===== config.mk =====
export PLATFORM = ihp-sg13g2
export DESIGN_NAME = crypto_arbiter
export DESIGN_NICKNAME = d
export VERILOG_FILES = /design/src/rtl/crypto_arbiter.sv
export SDC_FILE = /design/constraint.sdc
export NUM_CORES = 1
export LEC_CHECK = 0
export ABC_AREA = 1
export BUFFER_PORTS_ARGS = -buffer_cell sg13g2_buf_2
export CAP_MARGIN = 0
export CORE_ASPECT_RATIO = 1.2
export CORE_MARGIN = 24
export CORE_UTILIZATION = 40
export DETAILED_ROUTE_END_ITERATION = 16
export SYNTH_ARGS = -nofsm -noshare
export SYNTH_HDL_FRONTEND = slang
export SYNTH_SLANG_ARGS = --single-unit

===== constraint.sdc =====
create_clock -name clk -period 2.2 [get_ports clk]
set_clock_uncertainty 0.05 [all_clocks]
set_input_delay 0.33 -clock clk [delete_from_list [all_inputs] [get_ports clk]]
set_output_delay 0.33 -clock clk [all_outputs]
set_load 0.005 [all_outputs]

===== src/rtl/crypto_arbiter.sv =====
// Round-robin arbiter sharing one crypto core between two requesters, with a watchdog that aborts hung ops.
// Grant/enable one cycle after a sampled request; requests simply wait while busy; done/err are one-cycle pulses.
module crypto_arbiter #(
    parameter logic [15:0] TIMEOUT = 16'd1000
) (
    input  logic       clk,
    input  logic       n_rst,
    input  logic [1:0] req,
    input  logic [1:0] req_e_or_d,
    input  logic [1:0] irq_resp_in,
    input  logic       core_ready,
    input  logic       core_irq,
    output logic       core_enable,
    output logic       core_e_or_d,
    output logic       core_irq_resp,
    output logic       core_abort,
    output logic [1:0] grant,
    output logic [1:0] irq_out,
    output logic [1:0] done,
    output logic [1:0] err,
    output logic       busy
);

    typedef enum logic [2:0] {
        IDLE,
        LAUNCH,
        RUN,
        RELEASE,
        ABORT
    } state_t;

    state_t      r_state;
    logic [1:0]  r_grant;
    logic [1:0]  r_done;
    logic [1:0]  r_err;
    logic        r_last;
    logic        r_en;
    logic        r_mode;
    logic        r_abort;
    logic [15:0] r_cnt;

    logic [1:0]  w_win;
    logic        w_timeout;

    // r_last records the index of the previous winner; a tie goes to the other one.
    always_comb begin
        w_win = 2'b00;
        case (req)
            2'b01:   w_win = 2'b01;
            2'b10:   w_win = 2'b10;
            2'b11:   w_win = r_last ? 2'b01 : 2'b10;
            default: w_win = 2'b00;
        endcase
    end

    assign w_timeout = (r_cnt == TIMEOUT);

    always_ff @(posedge clk) begin
        if (!n_rst) begin
            r_state <= IDLE;
            r_grant <= 2'b00;
            r_done  <= 2'b00;
            r_err   <= 2'b00;
            r_last  <= 1'b1;
            r_en    <= 1'b0;
            r_mode  <= 1'b0;
            r_abort <= 1'b0;
            r_cnt   <= 16'd0;
        end else begin
            r_done  <= 2'b00;
            r_err   <= 2'b00;
            r_abort <= 1'b0;
            case (r_state)
                IDLE: begin
                    if ((req != 2'b00) && core_ready) begin
                        r_grant <= w_win;
                        r_last  <= w_win[1];
                        r_mode  <= |(req_e_or_d & w_win);
                        r_en    <= 1'b1;
                        r_cnt   <= 16'd0;
                        r_state <= LAUNCH;
                    end
                end
                LAUNCH, RUN: begin
                    // Cycles spent waiting on the core's interrupt are not charged to the watchdog.
                    if (!core_irq && (r_cnt != 16'hFFFF)) begin
                        r_cnt <= r_cnt + 16'd1;
                    end
                    if (w_timeout) begin
                        r_en    <= 1'b0;
                        r_abort <= 1'b1;
                        r_err   <= r_grant;
                        r_state <= ABORT;
                    end else if ((r_state == LAUNCH) && !core_ready) begin
                        r_state <= RUN;
                    end else if ((r_state == RUN) && core_ready) begin
                        r_en    <= 1'b0;
                        r_done  <= r_grant;
                        r_state <= RELEASE;
                    end
                end
                RELEASE, ABORT: begin
                    r_grant <= 2'b00;
                    r_mode  <= 1'b0;
                    r_state <= IDLE;
                end
                default: begin
                    r_grant <= 2'b00;
                    r_en    <= 1'b0;
                    r_state <= IDLE;
                end
            endcase
        end
    end

    assign core_enable   = r_en;
    assign core_e_or_d   = r_mode;
    assign core_abort    = r_abort;
    assign grant         = r_grant;
    assign done          = r_done;
    assign err           = r_err;
    assign busy          = (r_state != IDLE);
    assign irq_out       = r_grant & {2{core_irq}};
    assign core_irq_resp = |(r_grant & irq_resp_in);

endmodule


==> results of run 1 <==
final timing paths:
| path | startpoint | cells after the start | endpoint |
|---|---|---|---|
| setup / recovery | r_cnt[0]$_SDFFE_PN0P_ | 13 | r_cnt[10]$_SDFFE_PN0P_ |
| hold / removal | n_rst | 3 | r_state[1]$_SDFFE_PN0P_ |
| setup reg to reg | r_cnt[0]$_SDFFE_PN0P_ | 13 | r_cnt[10]$_SDFFE_PN0P_ |
| hold reg to reg | r_cnt[7]$_SDFFE_PN0P_ | 2 | r_cnt[7]$_SDFFE_PN0P_ |
synthesized netlist by cell type (all sizes together):
cell     n
tiehi    1
nor2b    3
nor3     8
dfrbpq  29
nand2   40
xnor2    1
o21ai    5
nor4     4
nand3   17
a22oi    1
inv     34
and2     2
nand3b   1
buf      5
nand4    2
a21oi   41
nor2    11
a221oi   2
nand2b   7
critical path, stage by stage (launching register included):
cell and delay (ns):
dfrbpq_1 0.21, nand2_2 0.09, nor3_2 0.12, nand4_1 0.24
nor3_2 0.15, nand3_1 0.14, nor3_2 0.14, nand3_1 0.12
nand2_1 0.06, nand2_2 0.09, buf_1 0.14, buf_1 0.15
a21oi_1 0.11, a21oi_2 0.04
routing by layer:
metal | global-route usage (%) | part of all wire, % | up-vias
Metal1 | - | - | 838
Metal3 | 6.82 | 43 | 15
Metal4 | 0 | 0.94 | 0
Metal5 | 0 | 0 | -
Metal2 | 12.2 | 56 | 656
flip-flops by register name, summed over array words and instances, names as in the netlist:
signal,cells
r_last,1
core_abort,1
err,2
r_cnt,16
core_e_or_d,1
core_enable,1
r_state,3
grant,2
done,2
where the power goes:
part	switching, mW	internal (mW)	total (mW)
combinational	0.273	0.154	0.427
sequential	0.0470	0.841	0.888
clock	0.133	0.153	0.287
total	0.453	1.15	1.60
cell families (layout without fill, tap and decap cells):
| family | after synthesis | in the layout | synth area share, % |
|---|---|---|---|
| AOI/OAI and AO/OA | 49 | 49 | 17.0 |
| xor gates and xnor gates | 1 | 1 | 0.482 |
| buffers and inverters | 39 | 78 | 7.95 |
| DFF | 29 | 29 | 47.1 |
| other | 1 | 29 | 0.241 |
| and+or+nand+nor | 95 | 95 | 27.2 |
cell type report:
class	instances	area (µm²)
tie cells	29	210
multi-input cells	145	1350
flip-flops and latches	29	1420
inverters	34	185
repair buffers	32	279
fillers	463	3600
clock buffers	9	131
clock inverters	3	16.3
metrics by stage:
stage          cells  instance area, µm²
2_1_floorplan    242                3220
3_3_place_gp     269                3440
3_5_place_dp     269                3440
4_1_cts          281                3590
5_1_grt          281                3590
6_report         281                3590
==> results.ini, run 1 <==
[grt]
grt_first_pass_wirelength_um = 8920
maximum_number_of_pins_on_one_net_before_global_route_repair = 9
vias_in_the_first_global_route = 1543
grt_antenna_before_repair = 0
gr-total-overflow = 0
global_route.usage.total_pct = 4.60

[layout]
layout_commonest_cell = inv_1
fin_util_pct = 49.9
antennaDiodeCount = 0
synth_to_layout_area_growth_pct = 19.1
post_route_cells_drive_above_1_share_pct = 17.4
layout_common_cells = inv_1 (37), nand2_1 (36), a21oi_1 (31), dfrbpq_1 (29), tiehi (29)
finalNetCount = 290

[place]
pre_cts_slack_ns = 0.260
finalWeightedCongestion = 0.485
dp_hpwl_um = 4160
port_buffers = 22

[cts]
insertion_delay_ns = 0.23
buffer_count_from_post_cts_setup_fixing = 0
clock_sinks = 29
cts_buffers = 9
tritoncts = done
cts_root_buffer_type = buf_4
cts.htree.levels = 3
cts-resized-gates = 0
buffer_levels_on_the_longest_clock_path = 2
clkSlewWorstSetupHoldPaths_ns = 0.04
hold_fix_buffers_at_cts = 0

[route]
drt_wl_total_um = 5300
route.metal3.wl_um = 2250
drtAntennaViolNets = 0
routed_via_density = 5.37
drt-metal2-wl_um = 2990
detailedRoute.firstPassIterationCount = 4
detail_route.drc_violations = 0
num_vias = 1509
avgRoutedWirePerCell_um = 18.9
dr_wl_metal4_um = 50
drt-initial-drc-count = 119

[timing]
worst_slack_ns = 0.215
slew_headroom_pct = 90.5
final_max_slew_viol_count = 0
achievable-frequency_mhz = 504
hold_violations = 0
finalSetupTns_ns = 0
grt_setup_unrepaired = no
worstMarginPinSlew_ns = 0.239
drv_fanout = 0
finalSetupViolations = 0
finalCriticalPeriod_ns = 1.98
layout_worst_path_cycle_share_pct = 90.2
timing.hold.ws_ns = 0.227

[pwr]
report.power.total_mw = 1.60
total_leakage_power_nw = 232
powerDensity_mw_per_mm2 = 446
ir_drop_mv = 11.3

[job]
max_cap_viols = 0

[logic_synthesis]
number_of_warnings_printed_during_yosys_synthesis = 1
synth_sequential_area_ratio_pct = 47.1
netlist.top_cell.by_area = dfrbpq_1
synth_seq_cells = 29
synth.top_cell.area_share_pct = 47.1
yosysUniqueCellTypes = 24
postSynthCellCount = 214
ys_top_cells_by_area = dfrbpq_1 (47%), a21oi_1 (9.3%), nand2_1 (8.7%), inv_1 (6.1%), nand3_1 (5.1%)
postSynthAreaPerCell_um2 = 14.1
post_synth_instance_area_mm2 = 0.00301

[die]
initial_utilization_pct = 41.9
fp.dieH_um = 143
taps = 0
core_area_mm2 = 0.00719
die-width_um = 127
core.rowCount = 24
design.portCount = 23
die-area_mm2 = 0.0182

[worst_setup_path]
worstPathRequired_ns = 2.26
rrSetupSlack_ns = 0.22
cp.arrival_ns = 2.04
timing.critical_path.to_type = flop
kind_of_start_point_of_the_critical_path = flop
critical_path_class = flop to flop
critical_path.max_fanout = 7

[worst_hold_path]
timing.hold.worst.class = input port to flop

[outcome]
outcome = finished, final reports clean

No activity file was read; power rests on OpenSTA's default activity.
==> run 2: changes to the inputs <==
- clock period: 2.2 -> 2.3 ns (I/O delays scaled with it)
==> run 2 against run 1 <==
  * Count of clock-buffer cells in the layout unchanged
  * Global-route usage down 0.20 points
  * First-iteration DRC count up 18%
  * Highest routed layer unchanged
  * Utilization unchanged
  * Flip-flop and latch count unchanged
  * Critical endpoint is now r_cnt[11]$_SDFFE_PN0P_
  * Power down 4.4%
  * Die area unchanged
==> results.ini, run 2 (synthesis results as in run 1) <==
[outcome]
outcome = finished, final reports clean  ; unchanged

[route]
num_vias = 1508  ; was 1,509
drt-metal2-wl_um = 2920  ; was 2990 µm
avgRoutedWirePerCell_um = 18.7  ; was 18.9 µm
dr_wl_metal4_um = 94  ; was 50 µm
drtAntennaViolNets = 0  ; unchanged
route.metal3.wl_um = 2250  ; about the same
detail_route.drc_violations = 0  ; unchanged
routed_via_density = 5.37  ; about the same
drt-initial-drc-count = 141  ; was 119
drt_wl_total_um = 5270  ; was 5300 µm
detailedRoute.firstPassIterationCount = 4  ; unchanged

[die]
fp.dieH_um = 143  ; unchanged
initial_utilization_pct = 41.9  ; unchanged
core.rowCount = 24  ; unchanged
taps = 0  ; unchanged
design.portCount = 23  ; unchanged
die-area_mm2 = 0.0182  ; unchanged
die-width_um = 127  ; unchanged
core_area_mm2 = 0.00719  ; unchanged

[timing]
layout_worst_path_cycle_share_pct = 85.8  ; was 90.2%
final_max_slew_viol_count = 0  ; unchanged
worstMarginPinSlew_ns = 0.277  ; was 0.239 ns
finalCriticalPeriod_ns = 1.97  ; was 1.98 ns
finalSetupTns_ns = 0  ; unchanged
achievable-frequency_mhz = 506  ; was 504 MHz
timing.hold.ws_ns = 0.249  ; was 0.227 ns
slew_headroom_pct = 88.9  ; was 90.5%
grt_setup_unrepaired = no  ; unchanged
finalSetupViolations = 0  ; unchanged
hold_violations = 0  ; unchanged
drv_fanout = 0  ; unchanged

[worst_setup_path]
critical_path.max_fanout = 8  ; was 7
cp.arrival_ns = 2.03  ; was 2.04 ns
worstPathRequired_ns = 2.36  ; was 2.26 ns
critical_path_class = flop to flop  ; unchanged
timing.critical_path.to_type = flop  ; unchanged
rrSetupSlack_ns = 0.33  ; was 0.22 ns
kind_of_start_point_of_the_critical_path = flop  ; unchanged

[layout]
antennaDiodeCount = 0  ; unchanged
layout_common_cells = inv_1 (37), nand2_1 (36), a21oi_1 (31), dfrbpq_1 (29), tiehi (29)  ; unchanged
fin_util_pct = 49.9  ; unchanged
synth_to_layout_area_growth_pct = 19.1  ; unchanged
layout.cells.non_filler = 281  ; unchanged
postLayoutCellArea_mm2 = 0.00359  ; unchanged
post_route_cells_drive_above_1_share_pct = 17.4  ; unchanged
layout_commonest_cell = inv_1  ; unchanged
largest_register = r_cnt  ; unchanged
reg.largest.list = r_cnt x16, r_state x3  ; unchanged
finalNetCount = 290  ; unchanged
largest_reg_flops = 16  ; unchanged

[cts]
cts_root_buffer_type = buf_4  ; unchanged
buffer_levels_on_the_longest_clock_path = 2  ; unchanged
hold_fix_buffers_at_cts = 0  ; unchanged
cts-resized-gates = 0  ; unchanged
cts.htree.levels = 3  ; unchanged
tritoncts = done  ; unchanged
buffer_count_from_post_cts_setup_fixing = 0  ; unchanged
clock_sinks = 29  ; unchanged
insertion_delay_ns = 0.23  ; about the same
clkSlewWorstSetupHoldPaths_ns = 0.04  ; about the same
cts_buffers = 9  ; unchanged

[place]
placed_area_mm2 = 0.00344  ; unchanged
finalWeightedCongestion = 0.487  ; was 0.485
dp_hpwl_um = 4180  ; was 4160 µm
port_buffers = 22  ; unchanged
place_inst = 269  ; unchanged

[grt]
gr-total-overflow = 0  ; unchanged
vias_in_the_first_global_route = 1528  ; was 1,543
maximum_number_of_pins_on_one_net_before_global_route_repair = 9  ; unchanged
grt_first_pass_wirelength_um = 8660  ; was 8920 µm
global_route.usage.total_pct = 4.40  ; was 4.60%
grt_antenna_before_repair = 0  ; unchanged

[pwr]
powerDensity_mw_per_mm2 = 427  ; was 446 mW/mm²
total_leakage_power_nw = 232  ; about the same
ir_drop_mv = 3.13  ; was 11.3 mV

[worst_hold_path]
timing.hold.worst.class = flop to flop  ; was input port to flop

[job]
max_cap_viols = 0  ; unchanged

==> run 2: cell counts in the layout (fill, tap and decap cells not counted) <==
Identical to the previous run, type by type.
==> run 2: per-stage QoR <==
stage	power, mW	setup slack [ns]
detailed placement	1.26	0.346
global placement	1.26	0.395
global route	1.63	0.0675
floorplan	1.15	0.554
finish	1.53	0.326
CTS	1.54	0.336
==> run 2: layer usage <==
| metal | part of all wire, % | up-vias | GRT usage (%) |
|---|---|---|---|
| Metal5 | 0 | - | 0 |
| Metal3 | 43 | 25 | 6.58 |
| Metal4 | 1.8 | 0 | 0 |
| Metal2 | 56 | 653 | 11.6 |
| Metal1 | - | 830 | - |
==> run 2: where the power goes <==
group          switching, mW  total [mW]  internal (mW)
Clock                  0.128       0.275          0.147
Combinational          0.261       0.407          0.146
Sequential            0.0448       0.850          0.805
Total                  0.434        1.53           1.10
==> run 2: critical path, cell delays in order, from the launching register on <==
cell      delay [ns]
dfrbpq_1        0.21
nand2_2         0.11
nor3_2          0.12
nand4_1         0.23
nor3_2          0.14
nand3_1         0.13
nor3_2          0.14
nand3_1         0.12
nand2_1         0.06
nand2_2         0.09
buf_1           0.13
buf_1           0.16
a21oi_1         0.12
a21oi_2         0.04
==> run 2: worst paths after layout <==
check | to | cells past startpoint | from
min | r_cnt[8]$_SDFFE_PN0P_ | 2 | r_cnt[8]$_SDFFE_PN0P_
max | r_cnt[11]$_SDFFE_PN0P_ | 13 | r_cnt[0]$_SDFFE_PN0P_
min reg2reg | r_cnt[8]$_SDFFE_PN0P_ | 2 | r_cnt[8]$_SDFFE_PN0P_
max reg2reg | r_cnt[11]$_SDFFE_PN0P_ | 13 | r_cnt[0]$_SDFFE_PN0P_
==> run 2: cell type report <==
cell class / instances / area, µm²
clock buffers: 9 / 131
clock inverters: 3 / 16.3
fillers: 455 / 3600
inverters: 34 / 185
multi-input cells: 145 / 1350
flip-flops and latches: 29 / 1420
tie cells: 29 / 210
repair buffers: 32 / 279
==> run 3: changes to the inputs <==
- clock period: 2.3 -> 2 ns (I/O delays scaled with it)
==> run 3 against run 2 <==
  * Cell count up 1.8%
  * Critical path depth up 1
  * Largest power group unchanged
  * Setup slack worse by 0.18 ns
  * Utilization up 0.61 points
  * Fmax up 6.7%
  * Cell area up 1.2%
  * Sequential share of layout area down 0.47 points
  * First-iteration DRC count down 47%
  * Clock power up 13%
  * Sequential power up 15%
  * Power up 15%
==> results.ini, run 3 (synthesis results as in run 1) <==
[grt]
vias_in_the_first_global_route = 1486  ; was 1,528
grt_first_pass_wirelength_um = 8570  ; was 8660 µm
maximum_number_of_pins_on_one_net_before_global_route_repair = 9  ; unchanged
grt_antenna_before_repair = 0  ; unchanged
global_route.usage.total_pct = 4.30  ; was 4.40%
gr-total-overflow = 0  ; unchanged

[die]
core.rowCount = 24  ; unchanged
initial_utilization_pct = 41.9  ; unchanged
core_area_mm2 = 0.00719  ; unchanged
die-width_um = 127  ; unchanged
design.portCount = 23  ; unchanged
die-area_mm2 = 0.0182  ; unchanged
fp.dieH_um = 143  ; unchanged
taps = 0  ; unchanged

[pwr]
comb_power_share_pct = 27.0  ; was 26.6%
p_int_mw = 1.27  ; was 1.10 mW
total_leakage_power_nw = 231  ; was 232 nW
power.switching_fraction_pct = 28.1  ; was 28.4%
ir_drop_mv = 2.67  ; was 3.13 mV
power.switching_mw = 0.495  ; was 0.434 mW
share_clk_of_total_power_pct = 17.6  ; was 18.0%
p_seq_share_pct = 55.4  ; was 55.5%
powerDensity_mw_per_mm2 = 486  ; was 427 mW/mm²

[layout]
largest_register = r_cnt  ; unchanged
fin_util_pct = 50.6  ; was 49.9%
synth_to_layout_area_growth_pct = 20.5  ; was 19.1%
layout.cells.non_filler = 286  ; was 281
sequential_cell_area_mm2 = 0.00142  ; unchanged
reg.largest.list = r_cnt x16, r_state x3  ; unchanged
layout_commonest_cell = inv_1  ; unchanged
finalNetCount = 295  ; was 290
layout_common_cells = inv_1 (37), nand2_1 (36), a21oi_1 (31), dfrbpq_1 (29), tiehi (29)  ; unchanged
post_route_cells_drive_above_1_share_pct = 18.5  ; was 17.4%
largest_reg_flops = 16  ; unchanged
fillCellCount = 445  ; was 455
postLayoutCellArea_mm2 = 0.00363  ; was 0.00359 mm²
multiInputGateArea_mm2 = 0.00135  ; unchanged
antennaDiodeCount = 0  ; unchanged

[worst_setup_path]
worstPathCellList = inv_1 -> nor3_2 -> nand4_1 -> buf_2 -> nor3_2 -> nand3_1 -> nor3_2 -> nand3_1 -> nand2_1 -> nand2_2 -> buf_2 -> buf_2 -> a21oi_1 -> a21oi_2  ; was nand2_2 -> nor3_2 -> nand4_1 -> nor3_2 -> nand3_1 -> nor3_2 -> nand3_1 -> nand2_1 -> nand2_2 -> buf_1 -> buf_1 -> a21oi_1 -> a21oi_2
worst_path_max_delay_cell = dfrbpq_1  ; was nand4_1
timing.critical_path.slowest_cell_delay_ns = 0.22  ; was 0.23 ns
kind_of_start_point_of_the_critical_path = flop  ; unchanged
timing.critical_path.to_type = flop  ; unchanged
critical_path.max_fanout = 7  ; was 8
cp.arrival_ns = 1.90  ; was 2.03 ns
critical_path_class = flop to flop  ; unchanged
worstPathRequired_ns = 2.05  ; was 2.36 ns

[timing]
worstMarginPinSlew_ns = 0.295  ; was 0.277 ns
final_max_slew_viol_count = 0  ; unchanged
finalSetupViolations = 0  ; unchanged
worst_slack_ns = 0.150  ; was 0.326 ns
achievable-frequency_mhz = 541  ; was 506 MHz
slew_headroom_pct = 88.2  ; was 88.9%
drv_fanout = 0  ; unchanged
finalCriticalPeriod_ns = 1.85  ; was 1.97 ns
layout_worst_path_cycle_share_pct = 92.5  ; was 85.8%
timing.hold.ws_ns = 0.216  ; was 0.249 ns
hold_violations = 0  ; unchanged

[worst_hold_path]
timing.hold.worst.class = input port to flop  ; was flop to flop

[route]
routed_via_density = 5.20  ; was 5.37
route.metal3.wl_um = 2150  ; was 2250 µm
detailedRoute.firstPassIterationCount = 4  ; unchanged
drt_wl_total_um = 5270  ; about the same
avgRoutedWirePerCell_um = 18.4  ; was 18.7 µm
detail_route.drc_violations = 0  ; unchanged
drt-metal2-wl_um = 3040  ; was 2920 µm
dr_wl_metal4_um = 80  ; was 94 µm
drtAntennaViolNets = 0  ; unchanged
drt-initial-drc-count = 75  ; was 141
num_vias = 1487  ; was 1,508

[cts]
cts_root_buffer_type = buf_4  ; unchanged
insertion_delay_ns = 0.22  ; was 0.23 ns
cts_buffers = 9  ; unchanged
buffer_levels_on_the_longest_clock_path = 2  ; unchanged
tritoncts = done  ; unchanged
clkSlewWorstSetupHoldPaths_ns = 0.04  ; about the same
cts.htree.levels = 3  ; unchanged
hold_fix_buffers_at_cts = 0  ; unchanged
clock_sinks = 29  ; unchanged

[place]
pre_cts_slack_ns = 0.0616  ; was 0.346 ns
dp_hpwl_um = 4220  ; was 4180 µm
placed_area_mm2 = 0.00344  ; about the same
place_inst = 268  ; was 269
finalWeightedCongestion = 0.487  ; unchanged
port_buffers = 22  ; unchanged

[job]
max_cap_viols = 0  ; unchanged

[outcome]
outcome = finished, final reports clean  ; unchanged

==> run 3: changes by cell type in the layout (fill, tap and decap cells not counted), sizes merged <==
cell / change
buf: +5
==> run 3: area by class of cell <==
cell class / count / share of cell area, %
clock inverter: 3 / 0.450
clock buffer: 9 / 3.60
timing repair buffer: 37 / 8.89
multi-input combinational: 145 / 37.1
sequential: 29 / 39.1
tie: 29 / 5.79
inverter: 34 / 5.09
==> run 3: final timing paths <==
| check | startpoint | end | slack (ns) | depth (start not counted) |
|---|---|---|---|---|
| min reg2reg | r_cnt[8]$_SDFFE_PN0P_ | r_cnt[8]$_SDFFE_PN0P_ | 0.25 | 2 |
| min | n_rst | r_state[1]$_SDFFE_PN0P_ | 0.22 | 3 |
| max reg2reg | r_cnt[2]$_SDFFE_PN0P_ | r_cnt[8]$_SDFFE_PN0P_ | 0.15 | 14 |
| max | r_cnt[2]$_SDFFE_PN0P_ | r_cnt[8]$_SDFFE_PN0P_ | 0.15 | 14 |
==> run 3: worst max-delay path: cells and delay by family, from the launching register on <==
kind	cells	cell delay (ns)
DFF	1	0.22
and+or+nand+nor	8	0.86
AOI/OAI and AO/OA	2	0.13
buffers and inverters	4	0.44
==> run 3: timing repair <==
| action | CTS | global route |
|---|---|---|
| resized for setup | 0 | 1 |
| endpoints found under the setup margin | 0 | 12 |
| setup buffers | 0 | 6 |
==> run 3: power groups by stage <==
stage	clock network, mW	logic (mW)	registers [mW]
floorplan	0	0.354	0.971
global placement	0	0.464	0.986
detailed placement	0	0.468	0.987
CTS	0.321	0.471	0.978
global route	0.352	0.534	0.989
finish	0.310	0.477	0.977
==> run 3: metal layers <==
| layer | vias to the layer above | part of all wire, % | global-route usage, % |
|---|---|---|---|
| Metal5 | - | 0 | 0 |
| Metal4 | 0 | 1.5 | 0 |
| Metal3 | 18 | 41 | 6.56 |
| Metal2 | 623 | 58 | 11.2 |
| Metal1 | 846 | - | - |
==> run 3: stage by stage <==
step	power, mW	setup TNS [ns]
2_1_floorplan	1.33	0
3_3_place_gp	1.45	0
3_5_place_dp	1.46	0
4_1_cts	1.77	0
5_1_grt	1.87	-0.0964
6_report	1.76	0
